This run uses the IHP SG13G2 PDK with a modified .lib file. The gates' delay, capacitance and power values were changed, so the results differ from those of the original IHP SG13G2. The other PDK files (.lef, .gds, wire RC) are unchanged.

$ cat config.mk
export PLATFORM = ihp-sg13g2
export DESIGN_NAME = pwm_duty_ramp_flat
export DESIGN_NICKNAME = d
export VERILOG_FILES = /design/src/rtl/pwm_duty_ramp_if.sv /design/src/rtl/pwm_duty_ramp.sv /design/src/flat_wrapper.sv
export SDC_FILE = /design/constraint.sdc
export NUM_CORES = 1
export LEC_CHECK = 0
export BUFFER_PORTS_ARGS = -buffer_cell sg13g2_buf_2
export CAP_MARGIN = 0
export CORE_ASPECT_RATIO = 2
export CORE_MARGIN = 20
export CORE_UTILIZATION = 35
export CTS_CLUSTER_SIZE = 8
export DETAILED_ROUTE_END_ITERATION = 12
export GPL_TIMING_DRIVEN = 0
export LIB_FILES = /design/modified/sg13g2_stdcell_typ_1p20V_25C.lib
export PLACE_DENSITY_LB_ADDON = 0.2
export SYNTH_ARGS = -nofsm -noshare
export SYNTH_HDL_FRONTEND = slang
export SYNTH_SLANG_ARGS = --single-unit
export TNS_END_PERCENT = 100
$ cat constraint.sdc
create_clock -name CLK -period 5.3 [get_ports CLK]
set_clock_uncertainty 0.15 [all_clocks]
set_input_delay 0.265 -clock CLK [delete_from_list [all_inputs] [get_ports CLK]]
set_output_delay 0.265 -clock CLK [all_outputs]
set_load 0.1 [all_outputs]
$ cat src/rtl/pwm_duty_ramp_if.sv
// Target-write port for pwm_duty_ramp. The writer (master) holds its request
// and data stable until the ramp block (slave) accepts them.
interface pwm_duty_ramp_if #(
  parameter int BIT_LENGTH = 8
);
  logic                  WrValid;
  logic                  WrReady;
  logic [3:0]            WrChan;
  logic [BIT_LENGTH-1:0] WrDuty;
  logic                  WrImmediate;

  modport master (
    output WrValid,
    output WrChan,
    output WrDuty,
    output WrImmediate,
    input  WrReady
  );

  modport slave (
    input  WrValid,
    input  WrChan,
    input  WrDuty,
    input  WrImmediate,
    output WrReady
  );
endinterface

$ cat src/rtl/pwm_duty_ramp.sv
// 16-channel duty ramp sequencer feeding the PWM comparator compare bus.
// Optional PWM_RAMP_SHADOW_EN adds a PeriodSync-loaded shadow bank in front of Cmps.
module pwm_duty_ramp #(
  parameter int BIT_LENGTH = 8,
  parameter int STEP       = 1,
  parameter int TICK_DIV   = 256
) (
  input  logic                     CLK,
  input  logic                     RST,
`ifdef PWM_RAMP_SHADOW_EN
  input  logic                     PeriodSync,
`endif
  pwm_duty_ramp_if.slave           wr,
  output logic [BIT_LENGTH*16-1:0] Cmps,
  output logic                     Busy
);

  localparam int PW = (TICK_DIV > 1) ? $clog2(TICK_DIV) : 1;
  localparam logic [PW-1:0] TICK_LAST = PW'(TICK_DIV - 1);
  localparam logic [BIT_LENGTH:0] STEP_EXT = (BIT_LENGTH + 1)'(STEP);

  generate
    if (TICK_DIV < 17) begin : g_bad_tick_div
      $error("pwm_duty_ramp: TICK_DIV must be at least 17");
    end
    if ((STEP < 1) || (STEP > (2 ** BIT_LENGTH) - 1)) begin : g_bad_step
      $error("pwm_duty_ramp: STEP must be in 1..2^BIT_LENGTH-1");
    end
  endgenerate

  typedef enum logic {
    IDLE,
    SCAN
  } state_t;

  state_t                state;
  state_t                state_next;
  logic [PW-1:0]         prescaler;
  logic                  tick;
  logic [3:0]            scan_idx;
  logic [BIT_LENGTH-1:0] cur [16];
  logic [BIT_LENGTH-1:0] tgt [16];
  logic                  wr_fire;
  logic [BIT_LENGTH-1:0] cur_sel;
  logic [BIT_LENGTH-1:0] tgt_sel;
  logic [BIT_LENGTH:0]   up_sum;
  logic [BIT_LENGTH:0]   dn_diff;
  logic [BIT_LENGTH-1:0] step_val;
  logic                  any_diff;

  assign tick       = (prescaler == TICK_LAST);
  assign wr.WrReady = (state == IDLE) && !tick;
  assign wr_fire    = wr.WrValid && wr.WrReady;

  always_ff @(posedge CLK) begin
    if (RST) begin
      prescaler <= '0;
    end else if (tick) begin
      prescaler <= '0;
    end else begin
      prescaler <= prescaler + PW'(1);
    end
  end

  always_ff @(posedge CLK) begin
    if (RST) begin
      state <= IDLE;
    end else begin
      state <= state_next;
    end
  end

  always_comb begin
    state_next = state;
    case (state)
      IDLE:    if (tick) state_next = SCAN;
      SCAN:    if (scan_idx == 4'd15) state_next = IDLE;
      default: state_next = IDLE;
    endcase
  end

  always_ff @(posedge CLK) begin
    if (RST) begin
      scan_idx <= 4'd0;
    end else if ((state == IDLE) && tick) begin
      scan_idx <= 4'd0;
    end else if (state == SCAN) begin
      scan_idx <= scan_idx + 4'd1;
    end
  end

  // One shared saturating step: the extra top bit catches underflow, and both
  // directions clamp to the target so a large STEP can never overshoot.
  always_comb begin
    cur_sel  = cur[scan_idx];
    tgt_sel  = tgt[scan_idx];
    up_sum   = {1'b0, cur_sel} + STEP_EXT;
    dn_diff  = {1'b0, cur_sel} - STEP_EXT;
    step_val = cur_sel;
    if (cur_sel < tgt_sel) begin
      step_val = (up_sum > {1'b0, tgt_sel}) ? tgt_sel : up_sum[BIT_LENGTH-1:0];
    end else if (cur_sel > tgt_sel) begin
      step_val = (dn_diff[BIT_LENGTH] || (dn_diff < {1'b0, tgt_sel}))
                 ? tgt_sel : dn_diff[BIT_LENGTH-1:0];
    end
  end

  // Writes only land in IDLE, so they never collide with the scan update.
  always_ff @(posedge CLK) begin
    if (RST) begin
      for (int n = 0; n < 16; n++) begin
        cur[n] <= '0;
        tgt[n] <= '0;
      end
    end else begin
      if (wr_fire) begin
        tgt[wr.WrChan] <= wr.WrDuty;
        if (wr.WrImmediate) begin
          cur[wr.WrChan] <= wr.WrDuty;
        end
      end
      if (state == SCAN) begin
        cur[scan_idx] <= step_val;
      end
    end
  end

  always_comb begin
    any_diff = 1'b0;
    for (int n = 0; n < 16; n++) begin
      any_diff = any_diff | (cur[n] != tgt[n]);
    end
  end

  always_ff @(posedge CLK) begin
    if (RST) begin
      Busy <= 1'b0;
    end else begin
      Busy <= any_diff;
    end
  end

`ifdef PWM_RAMP_SHADOW_EN
  logic [BIT_LENGTH-1:0] shadow [16];

  // Snapshot all live values at the comparator's period wrap.
  always_ff @(posedge CLK) begin
    if (RST) begin
      for (int n = 0; n < 16; n++) begin
        shadow[n] <= '0;
      end
    end else if (PeriodSync) begin
      for (int n = 0; n < 16; n++) begin
        shadow[n] <= cur[n];
      end
    end
  end

  for (genvar n = 0; n < 16; n++) begin : g_cmps
    assign Cmps[BIT_LENGTH*n +: BIT_LENGTH] = shadow[n];
  end
`else
  for (genvar n = 0; n < 16; n++) begin : g_cmps
    assign Cmps[BIT_LENGTH*n +: BIT_LENGTH] = cur[n];
  end
`endif

endmodule

$ cat src/flat_wrapper.sv
// flat-port wrapper written by rule: the top's interface ports become plain ports
module pwm_duty_ramp_flat 
#(
  parameter int BIT_LENGTH = 8,
  parameter int STEP       = 1,
  parameter int TICK_DIV   = 256
)
  (CLK, RST, Cmps, Busy, wr_WrValid, wr_WrChan, wr_WrDuty, wr_WrImmediate, wr_WrReady);
  pwm_duty_ramp_if #(.BIT_LENGTH(BIT_LENGTH)) wr_i ();
  input  logic CLK;
  input  logic RST;
  output logic [BIT_LENGTH*16-1:0] Cmps;
  output logic Busy;
  input wire logic [$bits(wr_i.WrValid)-1:0] wr_WrValid;
  input wire logic [$bits(wr_i.WrChan)-1:0] wr_WrChan;
  input wire logic [$bits(wr_i.WrDuty)-1:0] wr_WrDuty;
  input wire logic [$bits(wr_i.WrImmediate)-1:0] wr_WrImmediate;
  output wire logic [$bits(wr_i.WrReady)-1:0] wr_WrReady;
  assign wr_i.WrValid = wr_WrValid;
  assign wr_i.WrChan = wr_WrChan;
  assign wr_i.WrDuty = wr_WrDuty;
  assign wr_i.WrImmediate = wr_WrImmediate;
  assign wr_WrReady = wr_i.WrReady;
  pwm_duty_ramp #(.BIT_LENGTH(BIT_LENGTH), .STEP(STEP), .TICK_DIV(TICK_DIV)) u_core (.CLK(CLK), .RST(RST), .wr(wr_i), .Cmps(Cmps), .Busy(Busy));
endmodule
$ cat ihp-sg13g2_excerpts/config.mk
# Some lines of ihp-sg13g2/config.mk
# A value set with ?= is a default, which the design's own settings replace.
export DONT_USE_CELLS += \
sg13g2_lgcp_1 \
sg13g2_sighold \
sg13g2_slgcp_1 \
sg13g2_dfrbp_2
export IO_PLACER_V ?= Metal2
export IO_PLACER_H ?= Metal3
export MIN_ROUTING_LAYER    ?= Metal2
export MAX_ROUTING_LAYER    ?= Metal5
$ cat ihp-sg13g2_excerpts/tech.lef
# Some lines of ihp-sg13g2/lef/sg13g2_tech.lef
LAYER Metal1
  TYPE ROUTING ;
  DIRECTION HORIZONTAL ;
  PITCH 0.42 ;
  WIDTH 0.16 ;
END Metal1
LAYER Metal2
  TYPE ROUTING ;
  DIRECTION VERTICAL ;
  PITCH 0.48 ;
  WIDTH 0.20 ;
END Metal2
LAYER Metal3
  TYPE ROUTING ;
  DIRECTION HORIZONTAL ;
  PITCH 0.42 ;
  WIDTH 0.20 ;
END Metal3
LAYER Metal4
  TYPE ROUTING ;
  DIRECTION VERTICAL ;
  PITCH 0.48 ;
  WIDTH 0.20 ;
END Metal4
LAYER Metal5
  TYPE ROUTING ;
  DIRECTION HORIZONTAL ;
  PITCH 0.42 ;
  WIDTH 0.20 ;
END Metal5
# Some lines of ihp-sg13g2/lef/sg13g2_stdcell.lef
SITE CoreSite
  CLASS CORE ;
  SIZE 0.48 BY 3.78 ;
END CoreSite
$ cat ihp-sg13g2_excerpts/setRC.tcl
# Some lines of ihp-sg13g2/setRC.tcl
# kohm/um and pF/um, for estimates until the routed wires are extracted.
set_layer_rc -layer Metal2 -resistance 2.53519E-03 -capacitance 1.69121E-04
set_layer_rc -layer Metal3 -resistance 1.54329E-03 -capacitance 1.82832E-04
set_layer_rc -layer Metal4 -resistance 6.31424E-04 -capacitance 1.66454E-04
set_layer_rc -layer Metal5 -resistance 6.84051E-04 -capacitance 8.57431E-05
set_wire_rc -signal -resistance 2.07259E-03 -capacitance 1.73072E-04
set_wire_rc -clock -resistance 2.48603E-03 -capacitance 1.44812E-04
$ cat ihp-sg13g2_excerpts/modified/cells.lib
/* Modified .lib (not the original IHP SG13G2 values) */
/* Excerpt of the modified library that the flow read. It holds, for a selection of cell families,
   the type with the most instances after synthesis of run 1. Some cells of the worst setup path
   after synthesis of run 1 are included. Some of that path's arcs have their delay table, with only
   the index points near the path's slews and loads. Of an arc's conditions, only those that set its
   delay on the path are kept. Further tables are examples, with their first few index points only.
   Other cells, attributes and tables are omitted. */
/* /design/modified/sg13g2_stdcell_typ_1p20V_25C.lib (modified) */
library (sg13g2_stdcell_typ_1p20V_25C) {
  delay_model : table_lookup;
  capacitive_load_unit (1,pf);
  leakage_power_unit : "1pW";
  time_unit : "1ns";
  voltage_unit : "1V";
  nom_voltage : 1.2;
  power_lut_template (POWER_7x7ds1) {
    variable_1 : input_transition_time;
    variable_2 : total_output_net_capacitance;
  }
  lu_table_template (TIMING_DELAY_7x7ds1) {
    variable_1 : input_net_transition;
    variable_2 : total_output_net_capacitance;
  }
  power_lut_template (passive_POWER_7x1ds1) {
    variable_1 : input_transition_time;
  }
  cell (sg13g2_a21oi_1) {
    area : 9.072;
    cell_leakage_power : 57.2385;
    pin (Y) {
      direction : "output";
      function : "!((A1*A2)+B1)";
    }
    pin (A1) {
      direction : "input";
      capacitance : 0.00286322;
    }
    pin (A2) {
      direction : "input";
      capacitance : 0.00289702;
    }
    pin (B1) {
      direction : "input";
      capacitance : 0.00273438;
    }
  }
  cell (sg13g2_a22oi_1) {
    area : 10.8486;
    pin (Y) {
      direction : "output";
      function : "!((A1*A2)+(B1*B2))";
      timing () {
        related_pin : "A2";
        timing_sense : negative_unate;
        timing_type : combinational;
        when : "(A1 * B1)";
        cell_rise (TIMING_DELAY_7x7ds1) {
          index_1 ("0.0186, 0.0966");
          index_2 ("0.001, 0.0234");
          values ( \
            "0.0503409, 0.157579", \
            "0.0749785, 0.18528" \
          );
        }
      }
    }
    pin (A1) {
      direction : "input";
      capacitance : 0.00294843;
    }
    pin (A2) {
      direction : "input";
      capacitance : 0.00294091;
    }
    pin (B1) {
      direction : "input";
      capacitance : 0.00288598;
    }
    pin (B2) {
      direction : "input";
      capacitance : 0.00286462;
    }
  }
  cell (sg13g2_and3_1) {
    area : 12.7008;
    cell_leakage_power : 71.8644;
    pin (X) {
      direction : "output";
      function : "(A*B*C)";
      timing () {
        related_pin : "A";
        timing_sense : positive_unate;
        timing_type : combinational;
        cell_rise (TIMING_DELAY_7x7ds1) {
          index_1 ("0.0186, 0.0966");
          index_2 ("0.001, 0.0234, 0.039");
          values ( \
            "0.0854054, 0.157233, 0.198997", \
            "0.115615, 0.187927, 0.229966" \
          );
        }
      }
    }
    pin (A) {
      direction : "input";
      capacitance : 0.00332179;
    }
    pin (B) {
      direction : "input";
      capacitance : 0.00329388;
    }
    pin (C) {
      direction : "input";
      capacitance : 0.00330445;
    }
  }
  cell (sg13g2_buf_1) {
    area : 7.2576;
    cell_leakage_power : 68.3965;
    pin (X) {
      direction : "output";
      function : "A";
    }
    pin (A) {
      direction : "input";
      capacitance : 0.00205968;
    }
  }
  cell (sg13g2_buf_16) {
    area : 45.36;
    pin (X) {
      direction : "output";
      function : "A";
      timing () {
        related_pin : "A";
        timing_sense : positive_unate;
        timing_type : combinational;
        cell_rise (TIMING_DELAY_7x7ds1) {
          index_1 ("0.0186, 0.0966, 0.174");
          index_2 ("0.001, 0.3744");
          values ( \
            "0.0542905, 0.126044", \
            "0.0908017, 0.163713", \
            "0.114485, 0.189352" \
          );
        }
      }
    }
    pin (A) {
      direction : "input";
      capacitance : 0.0155154;
    }
  }
  cell (sg13g2_dfrbpq_1) {
    area : 48.9888;
    cell_leakage_power : 255.258;
    pin (Q) {
      direction : "output";
      function : "IQ";
      timing () {
        related_pin : "CLK";
        timing_sense : non_unate;
        timing_type : rising_edge;
        cell_fall (TIMING_DELAY_7x7ds1) {
          index_1 ("0.0186, 0.0966, 0.174");
          index_2 ("0.108, 0.18");
          values ( \
            "0.404382, 0.566562", \
            "0.442827, 0.605477", \
            "0.468526, 0.630665" \
          );
        }
      }
    }
    pin (CLK) {
      direction : "input";
      capacitance : 0.00290816;
      internal_power () {
        rise_power (passive_POWER_7x1ds1) {
          index_1 ("0.0186, 0.0966, 0.174");
          values ( \
            "0.0107154, 0.0103407, 0.0103663" \
          );
        }
      }
    }
    pin (D) {
      direction : "input";
      capacitance : 0.0014906;
    }
    pin (RESET_B) {
      direction : "input";
      capacitance : 0.00534099;
    }
    ff (IQ,IQN) {
      clear : "RESET_B'";
      clocked_on : "CLK";
      next_state : "D";
    }
  }
  cell (sg13g2_inv_1) {
    area : 5.4432;
    cell_leakage_power : 46.6224;
    pin (Y) {
      direction : "output";
      function : "!(A)";
      timing () {
        related_pin : "A";
        timing_sense : negative_unate;
        timing_type : combinational;
        cell_rise (TIMING_DELAY_7x7ds1) {
          index_1 ("0.0186, 0.0966");
          index_2 ("0.001, 0.0234, 0.039");
          values ( \
            "0.0185082, 0.0764072, 0.115323", \
            "0.0358501, 0.114641, 0.155108" \
          );
        }
      }
    }
    pin (A) {
      direction : "input";
      capacitance : 0.00286745;
    }
  }
  cell (sg13g2_mux2_1) {
    area : 18.144;
    pin (X) {
      direction : "output";
      function : "(!S*A0)+(S*A1)";
      timing () {
        related_pin : "S";
        timing_sense : positive_unate;
        timing_type : combinational;
        when : "(!A0 * A1)";
        cell_fall (TIMING_DELAY_7x7ds1) {
          index_1 ("0.0186, 0.0966");
          index_2 ("0.001, 0.0234");
          values ( \
            "0.0984902, 0.158434", \
            "0.126235, 0.186386" \
          );
        }
      }
    }
    pin (A0) {
      direction : "input";
      capacitance : 0.00280836;
    }
    pin (A1) {
      direction : "input";
      capacitance : 0.00291346;
    }
    pin (S) {
      direction : "input";
      capacitance : 0.00510081;
    }
  }
  cell (sg13g2_mux4_1) {
    area : 38.1024;
    cell_leakage_power : 209.239;
    pin (X) {
      direction : "output";
      function : "(A0*(!S0*!S1))+(A1*(S0*!S1))+(A2*(!S0*S1))+(A3*(S0*S1))";
      internal_power () {
        related_pin : "S1";
        rise_power (POWER_7x7ds1) {
          index_1 ("0.0186, 0.0966");
          index_2 ("0.001, 0.0234, 0.039");
          values ( \
            "0.006321, 0.00657532, 0.00661416", \
            "0.00657039, 0.00687843, 0.00689866" \
          );
        }
      }
    }
    pin (A0) {
      direction : "input";
      capacitance : 0.00281022;
    }
    pin (A1) {
      direction : "input";
      capacitance : 0.00278734;
    }
    pin (A2) {
      direction : "input";
      capacitance : 0.00280886;
    }
    pin (A3) {
      direction : "input";
      capacitance : 0.00287124;
    }
    pin (S0) {
      direction : "input";
      capacitance : 0.00833127;
    }
    pin (S1) {
      direction : "input";
      capacitance : 0.00506823;
    }
  }
  cell (sg13g2_nand2_1) {
    area : 7.2576;
    cell_leakage_power : 34.9356;
    pin (Y) {
      direction : "output";
      function : "!(A*B)";
      timing () {
        related_pin : "B";
        timing_sense : negative_unate;
        timing_type : combinational;
        cell_fall (TIMING_DELAY_7x7ds1) {
          index_1 ("0.0186, 0.0966, 0.174, 0.3294");
          index_2 ("0.001, 0.0234");
          values ( \
            "0.0210365, 0.076905", \
            "0.0358166, 0.099036", \
            "0.0443827, 0.117815", \
            "0.0553999, 0.148552" \
          );
        }
      }
      internal_power () {
        related_pin : "B";
        rise_power (POWER_7x7ds1) {
          index_1 ("0.0186, 0.0966, 0.174");
          index_2 ("0.001, 0.0234, 0.039");
          values ( \
            "0.00180306, 0.00193944, 0.00191662", \
            "0.00166205, 0.00181361, 0.00181841", \
            "0.00176959, 0.00175661, 0.00179091" \
          );
        }
      }
    }
    pin (A) {
      direction : "input";
      capacitance : 0.00288593;
    }
    pin (B) {
      direction : "input";
      capacitance : 0.00297812;
    }
  }
  cell (sg13g2_nor2_1) {
    area : 7.2576;
    cell_leakage_power : 38.974;
    pin (Y) {
      direction : "output";
      function : "!(A+B)";
    }
    pin (A) {
      direction : "input";
      capacitance : 0.00297987;
    }
    pin (B) {
      direction : "input";
      capacitance : 0.00286068;
    }
  }
  cell (sg13g2_nor2b_2) {
    area : 12.7008;
    pin (Y) {
      direction : "output";
      function : "!(A+!B_N)";
      timing () {
        related_pin : "B_N";
        timing_sense : positive_unate;
        timing_type : combinational;
        cell_rise (TIMING_DELAY_7x7ds1) {
          index_1 ("0.0966, 0.174, 0.3294");
          index_2 ("0.001, 0.0468, 0.078");
          values ( \
            "0.101428, 0.21935, 0.297723", \
            "0.123392, 0.242004, 0.320346", \
            "0.15564, 0.275643, 0.354018" \
          );
        }
      }
    }
    pin (A) {
      direction : "input";
      capacitance : 0.00555822;
    }
    pin (B_N) {
      direction : "input";
      capacitance : 0.00262686;
    }
  }
  cell (sg13g2_o21ai_1) {
    area : 9.072;
    cell_leakage_power : 55.7216;
    pin (Y) {
      direction : "output";
      function : "!((A1+A2)*B1)";
      timing () {
        related_pin : "A2";
        timing_sense : negative_unate;
        timing_type : combinational;
        cell_rise (TIMING_DELAY_7x7ds1) {
          index_1 ("0.0186, 0.0966");
          index_2 ("0.001, 0.0234, 0.039");
          values ( \
            "0.0660867, 0.244491, 0.365822", \
            "0.0993241, 0.284751, 0.406479" \
          );
        }
      }
    }
    pin (A1) {
      direction : "input";
      capacitance : 0.00401214;
    }
    pin (A2) {
      direction : "input";
      capacitance : 0.00397531;
    }
    pin (B1) {
      direction : "input";
      capacitance : 0.00381946;
    }
  }
  cell (sg13g2_or2_1) {
    area : 9.072;
    cell_leakage_power : 60.8944;
    pin (X) {
      direction : "output";
      function : "(A+B)";
      timing () {
        related_pin : "A";
        timing_sense : positive_unate;
        timing_type : combinational;
        cell_rise (TIMING_DELAY_7x7ds1) {
          index_1 ("0.0186, 0.0966, 0.174");
          index_2 ("0.001, 0.0234");
          values ( \
            "0.0400204, 0.0868621", \
            "0.0664066, 0.11362", \
            "0.0834229, 0.131253" \
          );
        }
      }
    }
    pin (A) {
      direction : "input";
      capacitance : 0.00222187;
    }
    pin (B) {
      direction : "input";
      capacitance : 0.00206741;
    }
  }
  cell (sg13g2_tiehi) {
    area : 7.2576;
    cell_leakage_power : 23.8071;
    pin (L_HI) {
      direction : "output";
      function : "1";
    }
  }
  cell (sg13g2_xor2_1) {
    area : 14.5152;
    cell_leakage_power : 138.613;
    pin (X) {
      direction : "output";
      function : "(A^B)";
      timing () {
        related_pin : "A";
        timing_sense : non_unate;
        timing_type : combinational;
        cell_rise (TIMING_DELAY_7x7ds1) {
          index_1 ("0.0186, 0.0966, 0.174");
          index_2 ("0.001, 0.0234");
          values ( \
            "0.0458064, 0.14872", \
            "0.0681249, 0.174538", \
            "0.081783, 0.196271" \
          );
        }
      }
    }
    pin (A) {
      direction : "input";
      capacitance : 0.00517074;
    }
    pin (B) {
      direction : "input";
      capacitance : 0.00462205;
    }
  }
}
(results with the modified .lib)
=== The excerpt's cells in the synthesized netlist of run 1 ===
{| class="wikitable"
|+ Cells by type
! library cell !! count !! area (µm²)
|-
| nand2_1 || 323 || 2344.2
|-
| dfrbpq_1 || 274 || 13422.9
|-
| buf_1 || 207 || 1502.3
|-
| o21ai_1 || 145 || 1315.4
|-
| a21oi_1 || 128 || 1161.2
|-
| and3_1 || 100 || 1270.1
|-
| xor2_1 || 94 || 1364.4
|-
| nor2_1 || 83 || 602.4
|-
| mux4_1 || 70 || 2667.2
|-
| mux2_1 || 52 || 943.5
|-
| inv_1 || 45 || 244.9
|-
| a22oi_1 || 36 || 390.5
|-
| or2_1 || 21 || 190.5
|-
| buf_16 || 3 || 136.1
|-
| nor2b_2 || 1 || 12.7
|-
| tiehi || 1 || 7.3
|-
| types not in the excerpt (21) || 622 || 6856.6
|-
| total || 2205 || 34432.3
|}

=== Slew, load and delay along the worst setup path after synthesis of run 1 ===
No wires, ideal clock.

* Path type: register -> register
* Launch clock arrival: 0.0000 ns

{| class="wikitable"
|+ Arc by arc
! library cell !! timing arc !! edges !! slew at the input (ns) !! load (pF) !! arc delay (ns) !! arrival at the output (ns)
|-
| dfrbpq_1 || CLK -> Q || rise -> fall || 0.0000 || 0.1111 || 0.4022 || 0.4022
|-
| mux4_1 || A2 -> X || fall -> fall || 0.3474 || 0.0029 || 0.2542 || 0.6565
|-
| a22oi_1 || A2 -> Y || fall -> rise || 0.0379 || 0.0095 || 0.0973 || 0.7538
|-
| nand2_1 || B -> Y || rise -> fall || 0.0977 || 0.0032 || 0.0422 || 0.7960
|-
| buf_4 || A -> X || fall -> fall || 0.0272 || 0.0277 || 0.0826 || 0.8786
|-
| nor4_2 || A -> Y || fall -> rise || 0.0350 || 0.0167 || 0.1834 || 1.0620
|-
| nand3b_1 || C -> Y || rise -> fall || 0.1741 || 0.0032 || 0.0702 || 1.1322
|-
| buf_4 || A -> X || fall -> fall || 0.0395 || 0.0109 || 0.0770 || 1.2091
|-
| mux2_1 || S -> X || fall -> fall || 0.0236 || 0.0038 || 0.1076 || 1.3168
|-
| o21ai_1 || A2 -> Y || fall -> rise || 0.0340 || 0.0055 || 0.1085 || 1.4252
|-
| nor2b_2 || B_N -> Y || rise -> rise || 0.1042 || 0.0079 || 0.1214 || 1.5467
|-
| buf_8 || A -> X || rise -> rise || 0.0483 || 0.0246 || 0.0772 || 1.6238
|-
| o21ai_1 || A1 -> Y || rise -> fall || 0.0263 || 0.0028 || 0.0643 || 1.6881
|-
| a221oi_1 || A1 -> Y || fall -> rise || 0.0429 || 0.0079 || 0.1458 || 1.8339
|-
| buf_8 || A -> X || rise -> rise || 0.1372 || 0.0405 || 0.1188 || 1.9528
|-
| buf_16 || A -> X || rise -> rise || 0.0374 || 0.0412 || 0.0708 || 2.0236
|-
| o21ai_1 || A1 -> Y || rise -> fall || 0.0243 || 0.0015 || 0.0570 || 2.0806
|}

* Arrival: 2.0806 ns
* Required time: 5.0247 ns
* Slack: 2.9441 ns

(results with the modified .lib)
==> impl_metrics.toml, run 1 <==
[cells_and_area]
area_growth_pct = 19.4
nFillCells = 6061
multi_input_area_sq_um = 18000
drive_gt1_share_pct = 9.76
antenna_cells = 0
nets = 2841
regArea_sq_um = 13400

[yosys]
yosys-top-cells-area = "dfrbpq_1 (39%), mux4_1 (7.7%), nand2_1 (6.8%)"
synth_ff_type = "dfrbpq_1"
yosysTopAreaCellShare_pct = 39.0
synth_compound_area_share_pct = 12.2
synthMuxAreaShare_pct = 10.5
synth_seq_area_share_pct = 39.0
ys_ff_latch = 274
synth.most_common_cell = "nand2_1"
synth.avg_cell_area_sq_um = 15.6
synthDistinctLibCells = 37
yosys_warnings = 1
synth_top_area_cell = "dfrbpq_1"
netlist_area_sq_um = 34400
synth_common_cells = "nand2_1 (323), dfrbpq_1 (274), buf_1 (207)"
synth_xor_area_share_pct = 5.10
yosys.area_share.simple_pct = 24.6
synth_comb_area_leader = "simple AND/OR/NAND/NOR gates"
syn_inst = 2205

[clock_network]
root_buffer = "buf_16"
cts.reportedPaths.clkPinSlew_ns = 0.03
tritoncts = "built"
post-cts-setup-buffers = 0
cts_resized = 0
cts_hold_buf = 0
insertion_delay_ns = 0.27
clkSinkCount = 274
cts_htree_levels = 3
cts_buffer_depth = 3
cts_buffers = 44

[timing]
slew_violations = 0
fin_crit_sh_pct = 92.5
setup_tns_ns = 0
fin_ws_ns = 0.395
max_freq_ghz = 0.204
maxSlewHeadroom_pct = 76.8
hold_violations = 0
timing.final.crit_period_ns = 4.90
setup_viol = 0
drv_fanout = 0
rsz0062_at_grt = "no"
tightest_slew_ns = 0.581
whs_ns = 0.160

[floorplan]
row_count = 116
core_area_sq_um = 97000
die_h_um = 484
nWellTaps = 0
ios = 146
initial_core_util_pct = 35.5
fp.dieArea_sq_um = 127000
dieWidth_um = 262

[detailed_routing]
route.detailed.drc = 0
via_per_inst = 7.58
avgRoutedWirePerCell_um = 54.2
dr.pass1.iters = 5
drt-total-wl_mm = 153
num_vias = 21400
ant_nets = 0
drtIter0Drc = 3090

[min_path]
min_to = "u_core.tgt[7][7]$_SDFFCE_PN0P_"
worstHoldPathCells = 3
min_from = "wr_WrDuty[7]"
hold_path_class = "input port to register"

[worst_setup_path]
worstSetupPathType = "register to register"
worst_path_most_repeated_cell = "buf_1"
start_kind = "register"
crit_chain = "buf_16 > buf_1 > buf_16 > buf_1 > buf_8 > buf_1 > buf_8 > buf_1 > mux4_1 > mux4_1 > buf_2 > nand2b_1 > and2_1 > a22oi_1 > nand2_1 > a22oi_1 > o21ai_1 > buf_2 > a22oi_1 > buf_1 > buf_2 > buf_1 > a21o_1 > nand3_1"
critPathMaxStageDelay_ns = 0.39
reg2reg_slack_ns = 0.40
cp-end-kind = "register"
worst_ep_required_time_ns = 5.29
crit_fanout = 8
crit_arrival_ns = 4.89
r2r_cells = 24
r2r-end = "u_core.cur[11][4]$_SDFFCE_PN0P_"
crit_slowest_cell = "buf_1"

[global_route]
grt_max_degree = 9
grt_antenna_before_repair = 0
groute.usage.overall_pct = 15.5
grt_pass1_wl_mm = 199
grt_pass1_vias = 19100
grt.overflow.total = 0

[power]
power_mw = 4.91
powerDensity_nw_per_um2 = 119
peakVddDrop_uv = 2470
leakage_nw = 1570

[placement]
post-place-ws_ns = 0.458
place_congestion = 0.642
port_buffers = 133
dp_hpwl_mm = 131

[run]
max_cap_violations = 0

[status]
outcome = "finished clean"
[cell families (layout without fill, tap and decap cells)]
family / after synthesis / in the layout
other cells: 1 / 274
buf+inv: 341 / 692
flops: 274 / 274
mux: 122 / 122
xor+xnor: 121 / 121
compound gates: 412 / 412
simple gates: 934 / 934
[cell type report]
type / count / share of cell area, %
multi-input cells: 1589 / 43.8
clock buffers: 50 / 5.52
repair buffers: 301 / 5.90
inverters: 46 / 0.613
flip-flops and latches: 274 / 32.7
plain buffers: 295 / 6.63
tie cells: 274 / 4.84
[worst max path at each step]
stage	startpoint	to	slack, ns
final	register	u_core.cur[11][4]$_SDFFCE_PN0P_	0.40
after global routing	register	u_core.cur[2][6]$_SDFFCE_PN0P_	0.20
after CTS	register	u_core.cur[3][6]$_SDFFCE_PN0P_	0.44
after detailed placement	register	u_core.cur[3][6]$_SDFFCE_PN0P_	0.46
after global placement	register	u_core.cur[7][7]$_SDFFCE_PN0P_	2.24
after floorplan	u_core.cur[11][0]$_SDFFCE_PN0P_	u_core.cur[0][6]$_SDFFCE_PN0P_	2.94
[worst max-delay path: cells and delay by family (launching register included)]
kind	cells	cell delay, ns
buf+inv	13	3.02
flops	1	0.22
compound gates	5	0.44
mux	2	0.60
simple gates	4	0.33
[cell usage in the layout, fill, tap and decap left out, drive strengths merged, types with 26 or more instances in the layout]
master	n
buf	646
nand2	324
dfrbpq	274
tiehi	274
o21ai	145
nand3	128
a21oi	128
nand4	101
and3	100
xor2	94
a21o	87
nor2	84
mux4	70
nor2b	67
mux2	52
inv	46
a22oi	36
xnor2	27
nor3	26
nor4	26
[sequential cells by signal, summed over array words and instances, names as in the netlist, named ones only]
name              cells
u_core.tgt          128
u_core.Busy           1
u_core.scan_idx       4
u_core.prescaler      8
u_core.cur          128
u_core.state          1
[metal layers]
| layer | GRT usage, % | wire length (um) | vias up |
|---|---|---|---|
| Metal5 | 0.00271 | 489 | - |
| Metal3 | 17.1 | 48900 | 2090 |
| Metal4 | 10.2 | 37600 | 109 |
| Metal2 | 38.1 | 66300 | 10300 |
| Metal1 | - | - | 8983 |
[power by group]
group          total [mW]  switching (mW)  internal, mW
clock                1.83           0.714          1.11
combinational       0.313           0.249        0.0641
sequential           2.77          0.0209          2.74
[stage by stage]
step	cells	cell area, sq um	utilization, %
CTS	2829	41100	42.4
floorplan	2478	36400	-
finish	2829	41100	42.4
global route	2829	41100	42.4
detailed placement	2779	38800	40.0
global placement	2611	37600	38.8
No activity file was read; power rests on OpenSTA's default activity.
==> run 2, diff against run 1 <==
Settings changed: CELL_PAD_IN_SITES_DETAIL_PLACEMENT set to 1, CELL_PAD_IN_SITES_GLOBAL_PLACEMENT set to 1.
(results with the modified .lib)
==> run 2 against run 1 <==
- count of clock-buffer cells in the layout did not move
- worst hold slack worse by 0.0020 ns
- combinational power is 4% higher
- via count barely moved
- utilization about the same
- die area stayed put
- routed wire length rose by 7.0%
- final cell count did not move
- critical path depth shrank 4
- global-route usage is 1.1 points higher
- flip-flop and latch count stayed put
- critical path type unchanged
- largest cell class unchanged
==> impl_metrics.toml, run 2 (synthesized netlist as in run 1, its figures left out) <==
[status]
outcome = "finished clean"

[global_route]
groute.usage.overall_pct = 16.7
grt.overflow.total = 0
grt_pass1_wl_mm = 214
grt_pass1_vias = 19800
grt_max_degree = 9
grt_antenna_before_repair = 1

[min_path]
hold_path_class = "input port to register"

[detailed_routing]
via_per_inst = 7.58
ant_nets = 0
dr.pass1.iters = 5
wl_metal2_mm = 75.6
avgRoutedWirePerCell_um = 57.9
wl_metal4_mm = 36.2
wl_metal3_mm = 51.8
drt-total-wl_mm = 164
drtIter0Drc = 2668
route.detailed.drc = 0
num_vias = 21500

[cells_and_area]
regArea_sq_um = 13400
antenna_cells = 0
fin_area_sq_um = 41100
nFillCells = 6889
top_regs = "u_core.cur (128), u_core.tgt (128), u_core.prescaler (8)"
multi_input_area_sq_um = 18000
layout_commonest_cell = "buf_1"
drive_gt1_share_pct = 9.79
utilization_pct = 42.4
final_cell_mix = "buf_1 (374), nand2_1 (323), dfrbpq_1 (274), tiehi (274), buf_2 (181)"
nets = 2841
area_growth_pct = 19.4

[worst_setup_path]
crit_arrival_ns = 4.99
worst_ep_required_time_ns = 5.28
reg2reg_slack_ns = 0.28
start_kind = "register"
cp-end-kind = "register"
crit_fanout = 8
worstSetupPathType = "register to register"

[power]
p_switching_mw = 1.01
pwr-share-comb_pct = 6.6
seqPwrFrac_pct = 56.1
power_mw = 4.93
leakage_nw = 1470
p_int_mw = 3.92
power_frac_clock_pct = 37.3
peakVddDrop_uv = 3650
p_sw_share_pct = 20.5
powerDensity_nw_per_um2 = 120

[timing]
drv_fanout = 0
setup_viol = 0
timing.final.crit_period_ns = 5.02
fin_crit_sh_pct = 94.6
fin_ws_ns = 0.285
rsz0062_at_grt = "no"
slew_violations = 0
maxSlewHeadroom_pct = 76.5
setup_tns_ns = 0
tightest_slew_ns = 0.589
max_freq_ghz = 0.199
hold_violations = 0

[floorplan]
die_h_um = 484
row_count = 116
nWellTaps = 0
core_area_sq_um = 97000
ios = 146
dieWidth_um = 262
initial_core_util_pct = 35.5
fp.dieArea_sq_um = 127000

[clock_network]
cts_hold_buf = 0
tritoncts = "built"
cts_resized = 0
root_buffer = "buf_16"
clkSinkCount = 274
cts_buffer_depth = 3
cts_buffers = 44
cts_htree_levels = 3
cts.reportedPaths.clkPinSlew_ns = 0.03
post-cts-setup-buffers = 0
insertion_delay_ns = 0.27

[placement]
port_buffers = 133
dpl-instance-area_sq_um = 38800
post-place-ws_ns = 0.195
dp_hpwl_mm = 141
place_congestion = 0.737

[run]
max_cap_violations = 0
run 2: changes by cell type in the layout (fill, tap and decap cells not counted):
cell   delta
buf_1     -1
buf_2     +1
run 2: through the flow:
stage                     hold slack, ns  instances
final                              0.158       2829
after global routing               0.103       2829
after CTS                         0.0979       2829
after detailed placement           0.155       2779
after global placement             0.151       2611
after floorplan                    0.136       2478
run 2: area by class of cell:
type	instances	share of cell area, %
Clock buffer	50	5.52
Sequential cell	274	32.7
Tie cell	274	4.84
Timing Repair Buffer	301	5.91
Inverter	46	0.613
Buffer	295	6.63
Multi-Input combinational cell	1589	43.8
run 2: path summary, 6_finish.rpt:
kind	from	cells after the start	end
max	register	20	u_core.cur[15][7]$_SDFFCE_PN0P_
min	wr_WrDuty[7]	3	u_core.tgt[6][7]$_SDFFCE_PN0P_
max reg2reg	register	20	u_core.cur[15][7]$_SDFFCE_PN0P_
min reg2reg	u_core.prescaler[3]$_SDFF_PP0_	2	u_core.prescaler[3]$_SDFF_PP0_
run 2: worst max-delay path, cell delays in order (launching register included):
cell and delay (ns):
dfrbpq_1 0.21, buf_16 0.09, buf_1 0.39, buf_8 0.19, buf_1 0.41, buf_4 0.25
buf_1 0.46, mux4_1 0.35, mux4_1 0.28, buf_8 0.12, buf_1 0.18, inv_1 0.12
xnor2_1 0.10, a21o_1 0.13, o21ai_1 0.22, o21ai_1 0.11, a221oi_1 0.41, buf_4 0.26
buf_8 0.09, buf_1 0.20, o21ai_1 0.13
run 2: power groups by stage:
stage | clock network (mW) | logic, mW | registers, mW
after detailed placement | 0 | 0.310 | 2.79
after floorplan | 0 | 0.140 | 2.80
after CTS | 1.83 | 0.311 | 2.76
after global placement | 0 | 0.268 | 2.79
after global routing | 1.91 | 0.340 | 2.77
final | 1.84 | 0.327 | 2.77
run 2: layer usage:
layer,global-route usage (%),share of wire [%],vias to the layer above
Metal5,0,0.15,-
Metal4,10.5,22,74
Metal3,18.2,32,1846
Metal2,41.5,46,10500
Metal1,-,-,8989
==> run 3, diff against run 2 <==
Settings changed: HOLD_SLACK_MARGIN set to 0.05, REMOVE_ABC_BUFFERS set to 1.
(results with the modified .lib)
==> run 3 against run 2 <==
- register-to-register slack gained 0.19 ns
- first-iteration DRC count fell by 23%
- non-clock buffer count decreased by 154
- total power is 1.3% lower
- count of clock-buffer cells in the layout unchanged
- via count shrank 7.4%
- largest cell class unchanged
==> impl_metrics.toml, run 3 (synthesized netlist as in run 1, its figures left out) <==
[status]
outcome = "finished clean"

[floorplan]
die_h_um = 484
row_count = 116
core_area_sq_um = 97000
dieWidth_um = 262
initial_core_util_pct = 35.5
fp.dieArea_sq_um = 127000
ios = 146
nWellTaps = 0

[power]
pwr-share-comb_pct = 5.5
peakVddDrop_uv = 3290
p_int_mw = 3.91
leakage_nw = 1510
power_mw = 4.87
powerDensity_nw_per_um2 = 123
p_sw_share_pct = 19.7
power_frac_clock_pct = 37.7
seqPwrFrac_pct = 56.7
p_switching_mw = 0.957

[timing]
whs_ns = 0.158
slew_violations = 0
setup_viol = 0
setup_tns_ns = 0
drv_fanout = 0
rsz0062_at_grt = "no"
tightest_slew_ns = 0.649
timing.final.crit_period_ns = 4.83
fin_ws_ns = 0.470
max_freq_ghz = 0.207
maxSlewHeadroom_pct = 74.1
hold_violations = 0
fin_crit_sh_pct = 91.1

[clock_network]
cts.reportedPaths.clkPinSlew_ns = 0.03
cts_resized = 0
root_buffer = "buf_16"
cts_htree_levels = 3
tritoncts = "built"
cts_buffers = 44
cts_buffer_depth = 3
clkSinkCount = 274
insertion_delay_ns = 0.27

[placement]
place_congestion = 0.537
dp_hpwl_mm = 118
placed_cells_incl_taps = 2621
post-place-ws_ns = 0.138
dpl-instance-area_sq_um = 37100
port_buffers = 145

[worst_setup_path]
worst_ep_required_time_ns = 5.28
crit_arrival_ns = 4.81
worstSetupPathType = "register to register"
cp_top_family = "buffers and inverters"
cp-end-kind = "register"
critPathMaxStageDelay_ns = 0.45
crit_fanout = 8
crit_chain = "buf_1 > buf_1 > buf_1 > mux4_1 > a22oi_1 > nand2_1 > buf_1 > nor4_2 > and2_1 > nand3b_1 > a21oi_1 > a221oi_1 > o21ai_1 > a221oi_1 > buf_1 > buf_1 > o21ai_1"
worst_path_most_repeated_cell = "buf_1"
crit_slowest_cell = "buf_1"
timing.critical_path.buf_inv = 6
start_kind = "register"

[detailed_routing]
drt-total-wl_mm = 146
wl_metal3_mm = 57.4
via_per_inst = 7.42
route.detailed.drc = 0
avgRoutedWirePerCell_um = 54.5
wl_metal2_mm = 67.1
ant_nets = 0
drtIter0Drc = 2048
num_vias = 19900
dr.pass1.iters = 5
wl_metal4_mm = 21.1

[global_route]
grt_antenna_before_repair = 2
grt_pass1_vias = 18800
grt.overflow.total = 0
grt_pass1_wl_mm = 193
groute.usage.overall_pct = 14.8
grt_max_degree = 9

[cells_and_area]
nFillCells = 6837
layout_commonest_cell = "nand2_1"
nets = 2687
utilization_pct = 40.7
regArea_sq_um = 13400
multi_input_area_sq_um = 18000
area_growth_pct = 14.6
final_cell_mix = "nand2_1 (323), buf_1 (294), dfrbpq_1 (274), tiehi (274)"
top_regs = "u_core.cur (128), u_core.tgt (128), u_core.prescaler (8)"
drive_gt1_share_pct = 7.48
fin_cells = 2678
fin_area_sq_um = 39500

[run]
max_cap_violations = 0

[min_path]
hold_path_class = "input port to register"
## run 3: cell count changes in the layout (fill, tap and decap cells not counted), sizes merged
cell         delta
antennanp       +3
dlygate4sd3     +3
buf           -157
## run 3: final timing paths
check / from / to / slack [ns] / cells after the start
worst max-delay path: register / u_core.cur[7][6]$_SDFFCE_PN0P_ / 0.47 / 17
worst min-delay path: wr_WrDuty[3] / u_core.tgt[9][3]$_SDFFCE_PN0P_ / 0.16 / 4
worst max register to register: register / u_core.cur[7][6]$_SDFFCE_PN0P_ / 0.47 / 17
worst min register to register: u_core.prescaler[6]$_SDFF_PP0_ / u_core.prescaler[6]$_SDFF_PP0_ / 0.16 / 2
## run 3: final cells by class
cell class / count / area share, %
inverter: 46 / 0.639
tie: 274 / 5.04
sequential: 274 / 34.0
clock buffer: 50 / 5.75
timing repair buffer: 442 / 8.86
antenna: 3 / 0.0414
multi-input combinational: 1589 / 45.7
## run 3: tightest hold or removal path, cell delays in order
cell and delay [ns]:
buf_2 0.06, buf_1 0.13, nand2_1 0.04, o21ai_1 0.04
## run 3: power by group through the flow
stage | clock network, mW | registers [mW] | logic [mW]
after detailed placement | 0 | 2.78 | 0.256
final | 1.84 | 2.76 | 0.269
after CTS | 1.83 | 2.76 | 0.259
after floorplan | 0 | 2.80 | 0.105
after global routing | 1.91 | 2.76 | 0.287
after global placement | 0 | 2.78 | 0.221
## run 3: layer usage
metal	GRT usage [%]	share of wire [%]
Metal2	35.1	46
Metal3	20.4	39
Metal4	5.60	14
Metal5	0.0244	0.17
## run 3: timing repair
action	4_1_cts	5_1_grt
setup buffers	0	1
hold buffers	3	0
setup endpoints to repair	0	8
hold endpoints to repair	3	0
